`src/rtl/multi_atomic_counters.sv`:
```
// rtl/multi_atomic_counters.sv - bank of wide event counters with an atomic-snapshot narrow read port
module multi_atomic_counters #(
  parameter int NUM_CNT  = 4,
  parameter int CNT_W    = 64,
  parameter int BUS_W    = 32,
  parameter int INC_W    = 4,
  parameter int SATURATE = 0,
  localparam int WORDS   = CNT_W / BUS_W,
  localparam int SEL_W   = (NUM_CNT > 1) ? $clog2(NUM_CNT) : 1,
  localparam int WIDX_W  = (WORDS > 1) ? $clog2(WORDS) : 1
) (
  input  logic                     clk,
  input  logic                     reset,
  input  logic [NUM_CNT*INC_W-1:0] inc_i,
  input  logic                     req_i,
  input  logic                     atomic_i,
  input  logic [SEL_W-1:0]         sel_i,
  input  logic [WIDX_W-1:0]        word_i,
  input  logic                     clr_i,
  output logic                     ack_o,
  output logic [BUS_W-1:0]         count_o,
  output logic [NUM_CNT-1:0]       ovf_o
);

  logic [CNT_W-1:0]   cnt     [NUM_CNT];
  logic [CNT_W:0]     sum     [NUM_CNT];
  logic [CNT_W-1:0]   cnt_nxt [NUM_CNT];
  logic [NUM_CNT-1:0] ovf_hit;
  logic [CNT_W-1:0]   shadow;
  logic [CNT_W-1:0]   rd_val;
  logic [BUS_W-1:0]   sh_word;
  logic               do_atomic;
  logic               do_clr;

  assign do_atomic = req_i & atomic_i;
  assign do_clr    = do_atomic & clr_i;

  // Carry out of the extended sum is the overflow event in both modes.
  always_comb begin
    for (int k = 0; k < NUM_CNT; k++) begin
      sum[k]     = {1'b0, cnt[k]} + (CNT_W+1)'(inc_i[k*INC_W +: INC_W]);
      ovf_hit[k] = sum[k][CNT_W];
      if (SATURATE != 0 && sum[k][CNT_W])
        cnt_nxt[k] = '1;
      else
        cnt_nxt[k] = sum[k][CNT_W-1:0];
    end
  end

  // Read value includes this cycle's increment; unmatched selects read 0.
  always_comb begin
    rd_val = '0;
    for (int k = 0; k < NUM_CNT; k++)
      if (sel_i == SEL_W'(k))
        rd_val = cnt_nxt[k];
  end

  always_comb begin
    sh_word = '0;
    for (int w = 0; w < WORDS; w++)
      if (word_i == WIDX_W'(w))
        sh_word = shadow[w*BUS_W +: BUS_W];
  end

  always_ff @(posedge clk) begin
    if (reset) begin
      for (int k = 0; k < NUM_CNT; k++)
        cnt[k] <= '0;
      ovf_o   <= '0;
      shadow  <= '0;
      ack_o   <= 1'b0;
      count_o <= '0;
    end else begin
      for (int k = 0; k < NUM_CNT; k++) begin
        cnt[k] <= cnt_nxt[k];
        if (ovf_hit[k])
          ovf_o[k] <= 1'b1;
        // Clear wins over a same-cycle overflow; the increment is already in rd_val.
        if (do_clr && sel_i == SEL_W'(k)) begin
          cnt[k]   <= '0;
          ovf_o[k] <= 1'b0;
        end
      end
      ack_o <= req_i;
      if (!req_i)
        count_o <= '0;
      else if (atomic_i)
        count_o <= rd_val[BUS_W-1:0];
      else
        count_o <= sh_word;
      if (do_atomic)
        shadow <= rd_val;
    end
  end

endmodule

```
`config.mk`:
```
export PLATFORM = asap7
export DESIGN_NAME = multi_atomic_counters
export DESIGN_NICKNAME = d
export VERILOG_FILES = /design/src/rtl/multi_atomic_counters.sv
export SDC_FILE = /design/constraint.sdc
export NUM_CORES = 1
export LEC_CHECK = 0
export BUFFER_PORTS_ARGS = -buffer_cell BUFx2_ASAP7_75t_R
export CAP_MARGIN = 5
export CORE_UTILIZATION = 35
export CORNER = TC
export DETAILED_ROUTE_END_ITERATION = 6
export PLACE_DENSITY = 0.63
export SETUP_SLACK_MARGIN = 2.0
export SYNTH_ARGS = -nofsm -noshare
export SYNTH_HDL_FRONTEND = slang
export SYNTH_SLANG_ARGS = --single-unit
```
`constraint.sdc`:
```
# times in ps, capacitances in fF
create_clock -name clk -period 555 [get_ports clk]
set_clock_uncertainty 15 [all_clocks]
set_input_delay 55.5 -clock clk [delete_from_list [all_inputs] [get_ports clk]]
set_output_delay 55.5 -clock clk [all_outputs]
set_load 1 [all_outputs]
```
`asap7_excerpts/config.mk`:
```
# From asap7/config.mk (excerpt)
# The design's config.mk overrides what is set with ?=.
export DONT_USE_CELLS          = *x1p*_ASAP7* *xp*_ASAP7*
export DONT_USE_CELLS          += SDF* ICG*
export IO_PLACER_H             ?= M4
export IO_PLACER_V             ?= M5
export PLACE_DENSITY ?= 0.60
export MIN_ROUTING_LAYER       ?= M2
export MIN_CLK_ROUTING_LAYER   ?= M4
export MAX_ROUTING_LAYER       ?= M7
```
`asap7_excerpts/tech.lef`:
```
# From asap7/lef/asap7_tech_1x_201209.lef (excerpt)
LAYER M2
  TYPE ROUTING ;
  DIRECTION HORIZONTAL ;
  WIDTH 0.018 ;
  PITCH 0.045 0.036 ;
END M2
LAYER M3
  TYPE ROUTING ;
  DIRECTION VERTICAL ;
  PITCH 0.036 ;
  WIDTH 0.018 ;
END M3
LAYER M4
  TYPE ROUTING ;
  DIRECTION HORIZONTAL ;
  PITCH 0.048 ;
  WIDTH 0.024 ;
END M4
LAYER M5
  TYPE ROUTING ;
  DIRECTION VERTICAL ;
  PITCH 0.048 ;
  WIDTH 0.024 ;
END M5
LAYER M6
  TYPE ROUTING ;
  DIRECTION HORIZONTAL ;
  PITCH 0.064 ;
  WIDTH 0.032 ;
END M6
LAYER M7
  TYPE ROUTING ;
  DIRECTION VERTICAL ;
  PITCH 0.064 ;
  WIDTH 0.032 ;
  TYPE ROUTING ;
  DIRECTION VERTICAL ;
END M7
# From asap7/lef/asap7sc7p5t_28_R_1x_220121a.lef (excerpt)
SITE asap7sc7p5t
  CLASS CORE ;
  SIZE 0.054 BY 0.270 ;
END asap7sc7p5t
```
`asap7_excerpts/setRC.tcl`:
```
# From asap7/setRC.tcl (excerpt)
# kohm/um and fF/um, for estimates until the routed wires are extracted.
set_layer_rc -layer M2 -resistance 4.62311E-02 -capacitance 1.84542E-01
set_layer_rc -layer M3 -resistance 3.63251E-02 -capacitance 1.53955E-01
set_layer_rc -layer M4 -resistance 2.03083E-02 -capacitance 1.89434E-01
set_layer_rc -layer M5 -resistance 1.93005E-02 -capacitance 1.71593E-01
set_layer_rc -layer M6 -resistance 1.18619E-02 -capacitance 1.76146E-01
set_layer_rc -layer M7 -resistance 1.25311E-02 -capacitance 1.47030E-01
set_wire_rc -signal -resistance 3.23151E-02 -capacitance 1.73323E-01
set_wire_rc -clock -resistance 5.13971E-02 -capacitance 1.44549E-01
```
`asap7_excerpts/cells.lib`:
```
/* An excerpt, not the whole library; the values are those that the flow read. Cells: for some kinds
   of gate, the type with the most instances after synthesis. Some cells of the worst setup path
   after layout are included. Delay tables are given for some arcs of that path, cut to the rows and
   columns near its slews and loads. Where several tables fit an arc's edges, the slowest sets its
   delay; tables that set no delay on this path are left out. Units and nominal conditions, the same
   in each file, are given once. Other cells, attributes and tables are omitted. */
/* asap7/lib/NLDM/asap7sc7p5t_INVBUF_RVT_TT_nldm_220122.lib.gz */
library (asap7sc7p5t_INVBUF_RVT_TT_nldm_211120) {
  delay_model : table_lookup;
  capacitive_load_unit (1,ff);
  leakage_power_unit : "1pW";
  time_unit : "1ps";
  voltage_unit : "1V";
  nom_temperature : 25;
  nom_voltage : 0.7;
  operating_conditions (PVT_0P7V_25C) {
    process : 1;
    temperature : 25;
    voltage : 0.7;
  }
  cell (BUFx2_ASAP7_75t_R) {
    area : 0.0729;
    leakage_power () {
      value : 136.426;
    }
    pin (Y) {
      direction : output;
      function : "A";
      max_capacitance : 92.16;
    }
    pin (A) {
      direction : input;
      capacitance : 0.534279;
    }
  }
  cell (INVx1_ASAP7_75t_R) {
    area : 0.04374;
    leakage_power () {
      value : 51.1588;
    }
    pin (Y) {
      direction : output;
      function : "!A";
      max_capacitance : 46.08;
    }
    pin (A) {
      direction : input;
      capacitance : 0.619928;
    }
  }
}
/* asap7/lib/NLDM/asap7sc7p5t_OA_RVT_TT_nldm_211120.lib.gz */
library (asap7sc7p5t_OA_RVT_TT_nldm_211120) {
  lu_table_template (delay_template_7x7_x1) {
    variable_1 : input_net_transition;
    variable_2 : total_output_net_capacitance;
  }
  cell (OA211x2_ASAP7_75t_R) {
    area : 0.11664;
    pin (Y) {
      direction : output;
      function : "(A1 * B * C) + (A2 * B * C)";
      max_capacitance : 92.16;
      timing () {
        related_pin : "A1";
        timing_sense : positive_unate;
        timing_type : combinational;
        cell_fall (delay_template_7x7_x1) {
          index_1 ("5, 10, 20, 40");
          index_2 ("1.44, 2.88");
          values ( \
            "31.6938, 35.6554", \
            "32.9037, 36.8356", \
            "35.2463, 39.199", \
            "40.2139, 44.1153" \
          );
        }
      }
    }
    pin (A1) {
      direction : input;
      capacitance : 0.488092;
    }
    pin (A2) {
      direction : input;
      capacitance : 0.516908;
    }
    pin (B) {
      direction : input;
      capacitance : 0.393812;
    }
    pin (C) {
      direction : input;
      capacitance : 0.404454;
    }
  }
}
/* asap7/lib/NLDM/asap7sc7p5t_SEQ_RVT_TT_nldm_220123.lib */
library (asap7sc7p5t_SEQ_RVT_TT_nldm_220123) {
  lu_table_template (delay_template_7x7) {
    variable_1 : input_net_transition;
    variable_2 : total_output_net_capacitance;
  }
  cell (DFFHQNx1_ASAP7_75t_R) {
    area : 0.2916;
    leakage_power () {
      value : 229.737;
    }
    pin (QN) {
      direction : output;
      function : "IQN";
      max_capacitance : 46.08;
      timing () {
        related_pin : "CLK";
        timing_sense : non_unate;
        timing_type : rising_edge;
        cell_fall (delay_template_7x7) {
          index_1 ("20, 40, 80");
          index_2 ("1.44, 2.88, 5.76");
          values ( \
            "55.6394, 63.9543, 76.3841", \
            "61.2689, 69.5821, 82.014", \
            "69.0054, 77.3232, 89.7627" \
          );
        }
      }
    }
    pin (CLK) {
      direction : input;
      capacitance : 0.474736;
    }
    pin (D) {
      direction : input;
      capacitance : 0.558822;
    }
    ff (IQN,IQNN) {
      clocked_on : "CLK";
      next_state : "!D";
    }
  }
}
/* asap7/lib/NLDM/asap7sc7p5t_SIMPLE_RVT_TT_nldm_211120.lib.gz */
library (asap7sc7p5t_SIMPLE_RVT_TT_nldm_211120) {
  lu_table_template (delay_template_7x7_x1) {
    variable_1 : input_net_transition;
    variable_2 : total_output_net_capacitance;
  }
  cell (AND2x2_ASAP7_75t_R) {
    area : 0.08748;
    leakage_power () {
      value : 149.786;
    }
    pin (Y) {
      direction : output;
      function : "(A * B)";
      max_capacitance : 92.16;
    }
    pin (A) {
      direction : input;
      capacitance : 0.483326;
    }
    pin (B) {
      direction : input;
      capacitance : 0.526322;
    }
  }
  cell (OR4x1_ASAP7_75t_R) {
    area : 0.10206;
    leakage_power () {
      value : 88.8269;
    }
    pin (Y) {
      direction : output;
      function : "(A) + (B) + (C) + (D)";
      max_capacitance : 46.08;
    }
    pin (A) {
      direction : input;
      capacitance : 0.596175;
    }
    pin (B) {
      direction : input;
      capacitance : 0.551855;
    }
    pin (C) {
      direction : input;
      capacitance : 0.547777;
    }
    pin (D) {
      direction : input;
      capacitance : 0.567232;
    }
  }
  cell (OR5x1_ASAP7_75t_R) {
    area : 0.11664;
    pin (Y) {
      direction : output;
      function : "(A) + (B) + (C) + (D) + (E)";
      max_capacitance : 46.08;
      timing () {
        related_pin : "E";
        timing_sense : positive_unate;
        timing_type : combinational;
        cell_fall (delay_template_7x7_x1) {
          index_1 ("10, 20, 40");
          index_2 ("0.72, 1.44, 2.88");
          values ( \
            "46.5301, 51.051, 58.3369", \
            "48.4148, 52.9409, 60.2208", \
            "51.6454, 56.1852, 63.4548" \
          );
        }
      }
    }
    pin (A) {
      direction : input;
      capacitance : 0.516661;
    }
    pin (B) {
      direction : input;
      capacitance : 0.469667;
    }
    pin (C) {
      direction : input;
      capacitance : 0.468006;
    }
    pin (D) {
      direction : input;
      capacitance : 0.468636;
    }
    pin (E) {
      direction : input;
      capacitance : 0.505944;
    }
  }
  cell (XNOR2x2_ASAP7_75t_R) {
    area : 0.16038;
    pin (Y) {
      direction : output;
      function : "(A * B) + (!A * !B)";
      max_capacitance : 92.16;
      timing () {
        related_pin : "B";
        timing_sense : negative_unate;
        timing_type : combinational;
        when : "!A";
        cell_fall (delay_template_7x7_x1) {
          index_1 ("20, 40, 80");
          index_2 ("1.44, 2.88, 5.76");
          values ( \
            "38.2382, 41.883, 47.8217", \
            "42.1618, 45.8018, 51.7357", \
            "47.7911, 51.4048, 57.3205" \
          );
        }
      }
    }
    pin (A) {
      direction : input;
      capacitance : 0.972655;
    }
    pin (B) {
      direction : input;
      capacitance : 0.940348;
    }
  }
}
```
# --- After elaboration in Yosys (flattened, before gate mapping) ---
# Memory sizes are Yosys's and may differ from the RTL's.
# Index checks and enable logic that the tools add are counted.
totals:
  output_inout_bits: 37
  reg_bits: 101
  in_bits: 24
  n_memories: 1
  word_cells: 65
  mem_bits_rw: 256
memory_table:
  columns: ["name", "words", "width", "read_ports", "rd_clocked_by_memory_dff", "write_ports", "line_no", "source"]
  rows:
  - ["cnt", 4, 64, 4, 0, 4, "25", "logic [CNT_W-1:0] cnt [NUM_CNT];"]
op_classes:
  n_reduce_logical: 10
  add_sub_neg: 4
  muxes: 29
  eq_ne: 3
  bitwise_logic: 11
ops:
  columns: ["cell", "n"]
  rows:
  - ["64-bit 2-to-1 mux", 12]
  - ["64-bit by 4-bit adder with 65-bit output", 4]
  - ["32-bit 2-to-1 mux", 2]
  - ["1-bit 2-to-1 mux", 15]
  - ["2-bit OR reduction", 5]
  - ["1-bit bitwise OR", 8]
  - ["2-bit == test, second input constant", 2]
  - ["1-bit logical AND", 4]
  - ["1-bit bitwise AND", 2]
  - ["2-bit by 1-bit == test with 1-bit output, second input constant", 1]
  - ["2-bit logical NOT", 1]
  - ["1-bit NOT", 1]

# --- Longest topological paths before layout ---
depth:
  word_depth: 7
  ltp_mapped: 13
  mapped_depth_nobuf: 11

# --- Worst setup path after synthesis ---
# OpenSTA, ideal clock, no wires.
synth_timing:
  path_kind: "reg-to-reg"
  from: "mem cnt[1][0]"
  to: "reg shadow[58]"
  setup_time_ps: 6.8
  required_ps: 533.2
  period_less_slack_ps: 454.9
  stages_incl_launch_ff: 12
  n_path_buf: 1
  slack_ps: 100.1
  arrival_ps: 433.1
  cell_sequence: "DFFHQNx1 > INVx1 > AND2x2 > FAx1 > MAJx2 > AOI211x1 > AND3x1 > BUFx2 > AND3x1 > XNOR2x2 > AO222x2 > OA211x2"
synth_lines:
  columns: ["element", "line_no", "source"]
  rows:
  - ["from (decl)", "25", null]
  - ["to (signal assigned)", "92", "shadow <= rd_val;"]
  - ["to (decl)", "29", "logic [CNT_W-1:0] shadow;"]

# --- Use of the excerpt's cells after synthesis ---
synth_cells_by_type:
  columns: ["cell_type", "n", "total_area_um2"]
  rows:
  - ["DFFHQNx1", 357, 104.101]
  - ["AND2x2", 234, 20.470]
  - ["INVx1", 146, 6.386]
  - ["OR4x1", 143, 14.595]
  - ["BUFx2", 113, 8.238]
  - ["OA211x2", 81, 9.448]
  - ["XNOR2x2", 77, 12.349]
  - ["OR5x1", 45, 5.249]
  - ["types not in the excerpt (34)", 920, 102.935]
  - ["total", 2116, 283.771]

# --- Cell delays on the worst setup path of the routed design ---
# Loads are pin plus wire capacitance. Wire resistance can move a delay away from a plain table lookup.
layout_path_start:
  path_kind: "reg-to-reg"
  launch_clk_at_ps: 95.6
layout_path_arcs:
  columns: ["cell_type", "arc", "edge_in_out", "input_wire_delay_ps", "in_slew_ps", "fanout", "load_fF", "cell_delay_ps", "t_out_ps"]
  rows:
  - ["DFFHQNx1", "CLK to QN", "rise to fall", 0.0, 22.9, 4, 3.01, 65.3, 160.9]
  - ["OR5x1", "B to Y", "fall to fall", 0.1, 36.2, 6, 4.30, 64.3, 225.3]
  - ["OR4x1", "B to Y", "fall to fall", 0.7, 43.4, 1, 0.66, 42.4, 268.4]
  - ["OR5x1", "E to Y", "fall to fall", 0.1, 13.8, 1, 0.62, 46.6, 315.1]
  - ["OR3x2", "C to Y", "fall to fall", 0.0, 15.3, 15, 14.71, 59.8, 375.0]
  - ["NOR2x1", "B to Y", "fall to rise", 7.4, 70.1, 5, 4.39, 41.7, 424.2]
  - ["XNOR2x2", "B to Y", "rise to fall", 0.3, 56.2, 2, 1.65, 44.9, 469.3]
  - ["AO222x2", "A2 to Y", "fall to fall", 0.3, 13.4, 1, 0.53, 42.8, 512.4]
  - ["OA211x2", "A1 to Y", "fall to fall", 0.0, 15.6, 1, 0.61, 31.9, 544.4]
layout_path_end:
  arrival_ps: 544.4
  required_ps: 623.3
  slack_ps: 78.9

==> impl_results.md <==
* Number of gates resized after CTS at 0
* Count of state elements after synthesis at 357
* Critical path origin: cnt[3][19]$_SDFF_PP0_
* Floorplan die height at 30.5 um
* Die boundary width at 30.5 um
* Layout Nets at 2154
* Slew @ Worst Pin at 219 ps
* Max Freq at 2.10 GHz
* Total Power at 0.00158 W
* Vias at 20.6k
* Overall track demand over capacity in global routing at 9.45%
* Synth async-reset ratio at 0%
* Design Area, Final at 299 um^2
* CTS tree: built
* Register clock-pin slew on the reported worst setup and hold paths at 23 ps
* Number of I/O port buffers at 60
* Maximum number of pins on one net before global-route repair at 61
* Number of instances in the placed design at 2354
* Post-synth top area share at 36.7%
* H-tree depth at 1
* Detailed Place HPWL at 5640 um
* # clock sinks at 357
* Routed wire length per instance at 3.14 um
* Number of max-slew violations in the final report at 0
* Number of buffers between clock root and the deepest sink at 3
* Die ar. at 929 um^2
* Synthesis-to-layout area growth at 5.52%
* Initial standard-cell utilization of the core at 35.2%
* # Post-CTS Setup Buffers at 0
* Share of cells above drive strength 1 at 36.1%
* Worst setup path endpoint: shadow[49]$_SDFFE_PP0P_
* Core area at 805 um^2
* Number of global-route vias before repair at 17.8k
* DR iter-0 viols at 388
* Unrepaired setup endpoints after global routing: false
* Number of optimization iterations in the first detailed-route pass at 4
* Leading area contributor after synthesis: DFFHQNx1_ASAP7_75t_R
* Sequential share of the synthesized area at 36.7%
* Most used flip-flop cell after synthesis: DFFHQNx1_ASAP7_75t_R
* Required time of the critical path at 623 ps
* First-pass GRT wire length at 10900 um
* Routed WL at 7550 um
* Post-route non-filler standard cell count at 2402
* Synth area leaders: DFFHQNx1_ASAP7_75t_R 37%, AND2x2_ASAP7_75t_R 7.2%, XOR2x2_ASAP7_75t_R 5.4%
* Max_slew headroom at 31.4%
* Final critical-path required period at 476 ps
* Yosys cell types at 42
* Top cells by instance count after synthesis: 357 x DFFHQNx1_ASAP7_75t_R, 234 x AND2x2_ASAP7_75t_R, 146 x INVx1_ASAP7_75t_R
* Number of warnings printed during yosys synthesis at 1
* Final cell utilization of the core at 37.2%
* Worst ir drop on vdd at 2580 uV
* Number of hold-slack violations in the final timing report at 0
* Post-Route Setup TNS at 0 ps
* Antenna-violating nets left at 0
* P per Cell Area at 5270 nW/um^2
* Worst reg2reg path startpoint: cnt[3][19]$_SDFF_PP0_
* Remaining global-route overflow at 0
* Outcome: finished, final reports clean
* Num ports at 61
* RR Endpoint: shadow[49]$_SDFFE_PP0P_
* Min-Delay Path Class: input port to register
* Number of nets produced by synthesis at 2145
* Placer's final routability congestion estimate at 0.653
* Gate count of the mapped netlist at 2116
* Startpoint of the most critical hold path: inc_i[11]
* Count of endpoints failing setup in the final report at 0
* Element type at the critical path start: register
* Critical path data arrival time at 544 ps
* Netlist Area Pre-Place at 284 um^2
* Register-to-register setup slack at 79 ps
* Sort of element at the end of the critical path: register
* Insertion delay to the later sink of the worst-skew pair at 96 ps
* Cells on worst reg2reg path at 8
* MaxCap Viol Count at 0
* Remaining design rule violation count at 0
* Static leakage at 272 nW
* Largest fanout on the critical path at 15
* Class of the most critical setup path: register to register
* Placed inst area at 290 um^2
* Vias per cell at 8.58
* Number of rows in the core area at 105
* Share of the clock period used by the worst path at 85.8%
* Number of buffers created by CTS at 21
* Most common cell in the synthesized netlist: DFFHQNx1_ASAP7_75t_R
* Number of diodes added for antenna fixing at 0
* Root buf cell: BUFx8_ASAP7_75t_R
* Avg Inst Size Synth at 0.134 um^2
## cell type report
| cell class | instances | area (um^2) |
|---|---|---|
| Sequential cell | 357 | 104 |
| Tap cell | 263 | 7.67 |
| Clock inverter | 6 | 0.787 |
| Multi-Input combinational cell | 1499 | 165 |
| Timing Repair Buffer | 100 | 7.77 |
| Fill cell | 3662 | 506 |
| Clock buffer | 31 | 7.83 |
| Inverter | 146 | 6.39 |
## metal layers
metal	wire (um)	vias up	global-route usage (%)
M1	-	7518	-
M2	3000	11503	23.5
M3	3520	1450	18.6
M4	877	128	2.42
M5	136	8	1.38
M6	17	4	0
M7	11	-	0.126
## placed cells by master (no fill, tap or decap), drive strengths merged, types with 31 or more instances in the layout
cell type    n
NAND2      106
NOR2        87
XOR2        95
OA211       81
XNOR2       77
BUF        131
OA21        42
OR5         45
OR3        129
DFFHQN     357
OR2         55
INV        151
AO21        87
AO221       33
OR4        143
AND2       234
AND3        54
OAI21       31
## state kept, by name, indices dropped and copies added (netlist names)
signal   count
ovf_o        4
ack_o        1
shadow      64
cnt        256
count_o     32
## kinds of logic (layout without fill, tap and decap cells)
kind of cell / Yosys count / after routing / synth area share [%]
and+or+nand+nor: 895 / 895 / 29.7
AOI/OAI and AO/OA: 415 / 415 / 17.8
DFF: 357 / 357 / 36.7
buffers and inverters: 260 / 283 / 5.20
xor gates and xnor gates: 172 / 172 / 9.72
adders and majority gates: 17 / 17 / 0.915
## power breakdown
part | switching [W] | total (W) | leakage [nW] | internal (W)
Combinational | 0.000105 | 0.000190 | 181 | 0.0000850
Sequential | 0.0000185 | 0.000811 | 78.6 | 0.000792
Clock | 0.000280 | 0.000578 | 12.7 | 0.000298
## critical path, cell delays in order (launching register included)
cell and delay [ps]:
DFFHQNx1_ASAP7_75t_R 65, OR5x1_ASAP7_75t_R 64, OR4x1_ASAP7_75t_R 42, OR5x1_ASAP7_75t_R 47, OR3x2_ASAP7_75t_R 60, NOR2x1_ASAP7_75t_R 42
XNOR2x2_ASAP7_75t_R 45, AO222x2_ASAP7_75t_R 43, OA211x2_ASAP7_75t_R 32
## worst min-delay path by stage
| stage | to | slack, ps | cells past startpoint |
|---|---|---|---|
| global route | cnt[1][3]$_SDFF_PP0_ | 6 | 4 |
| detailed placement | ovf_o[1]$_SDFFE_PP0P_ | 39 | 1 |
| CTS | count_o[19]$_SDFF_PP0_ | 1 | 3 |
| floorplan | ovf_o[2]$_SDFFE_PP0P_ | 37 | 1 |
| global placement | ovf_o[1]$_SDFFE_PP0P_ | 40 | 1 |
| finish | cnt[2][3]$_SDFF_PP0_ | 9 | 4 |
## stage by stage
stage               hold WS, ps  setup slack [ps]
CTS                        1.02              87.1
detailed placement         39.3              93.9
finish                     8.71              78.9
floorplan                  36.9               100
global placement           39.5              96.3
global route               5.75              74.9
## timing repair
| item | in CTS | in global routing |
|---|---|---|
| endpoints found under the hold margin | 13 | 0 |
| setup endpoints to repair | 0 | 0 |
| hold buffers | 11 | 0 |
No activity file was read; power rests on OpenSTA's default activity.
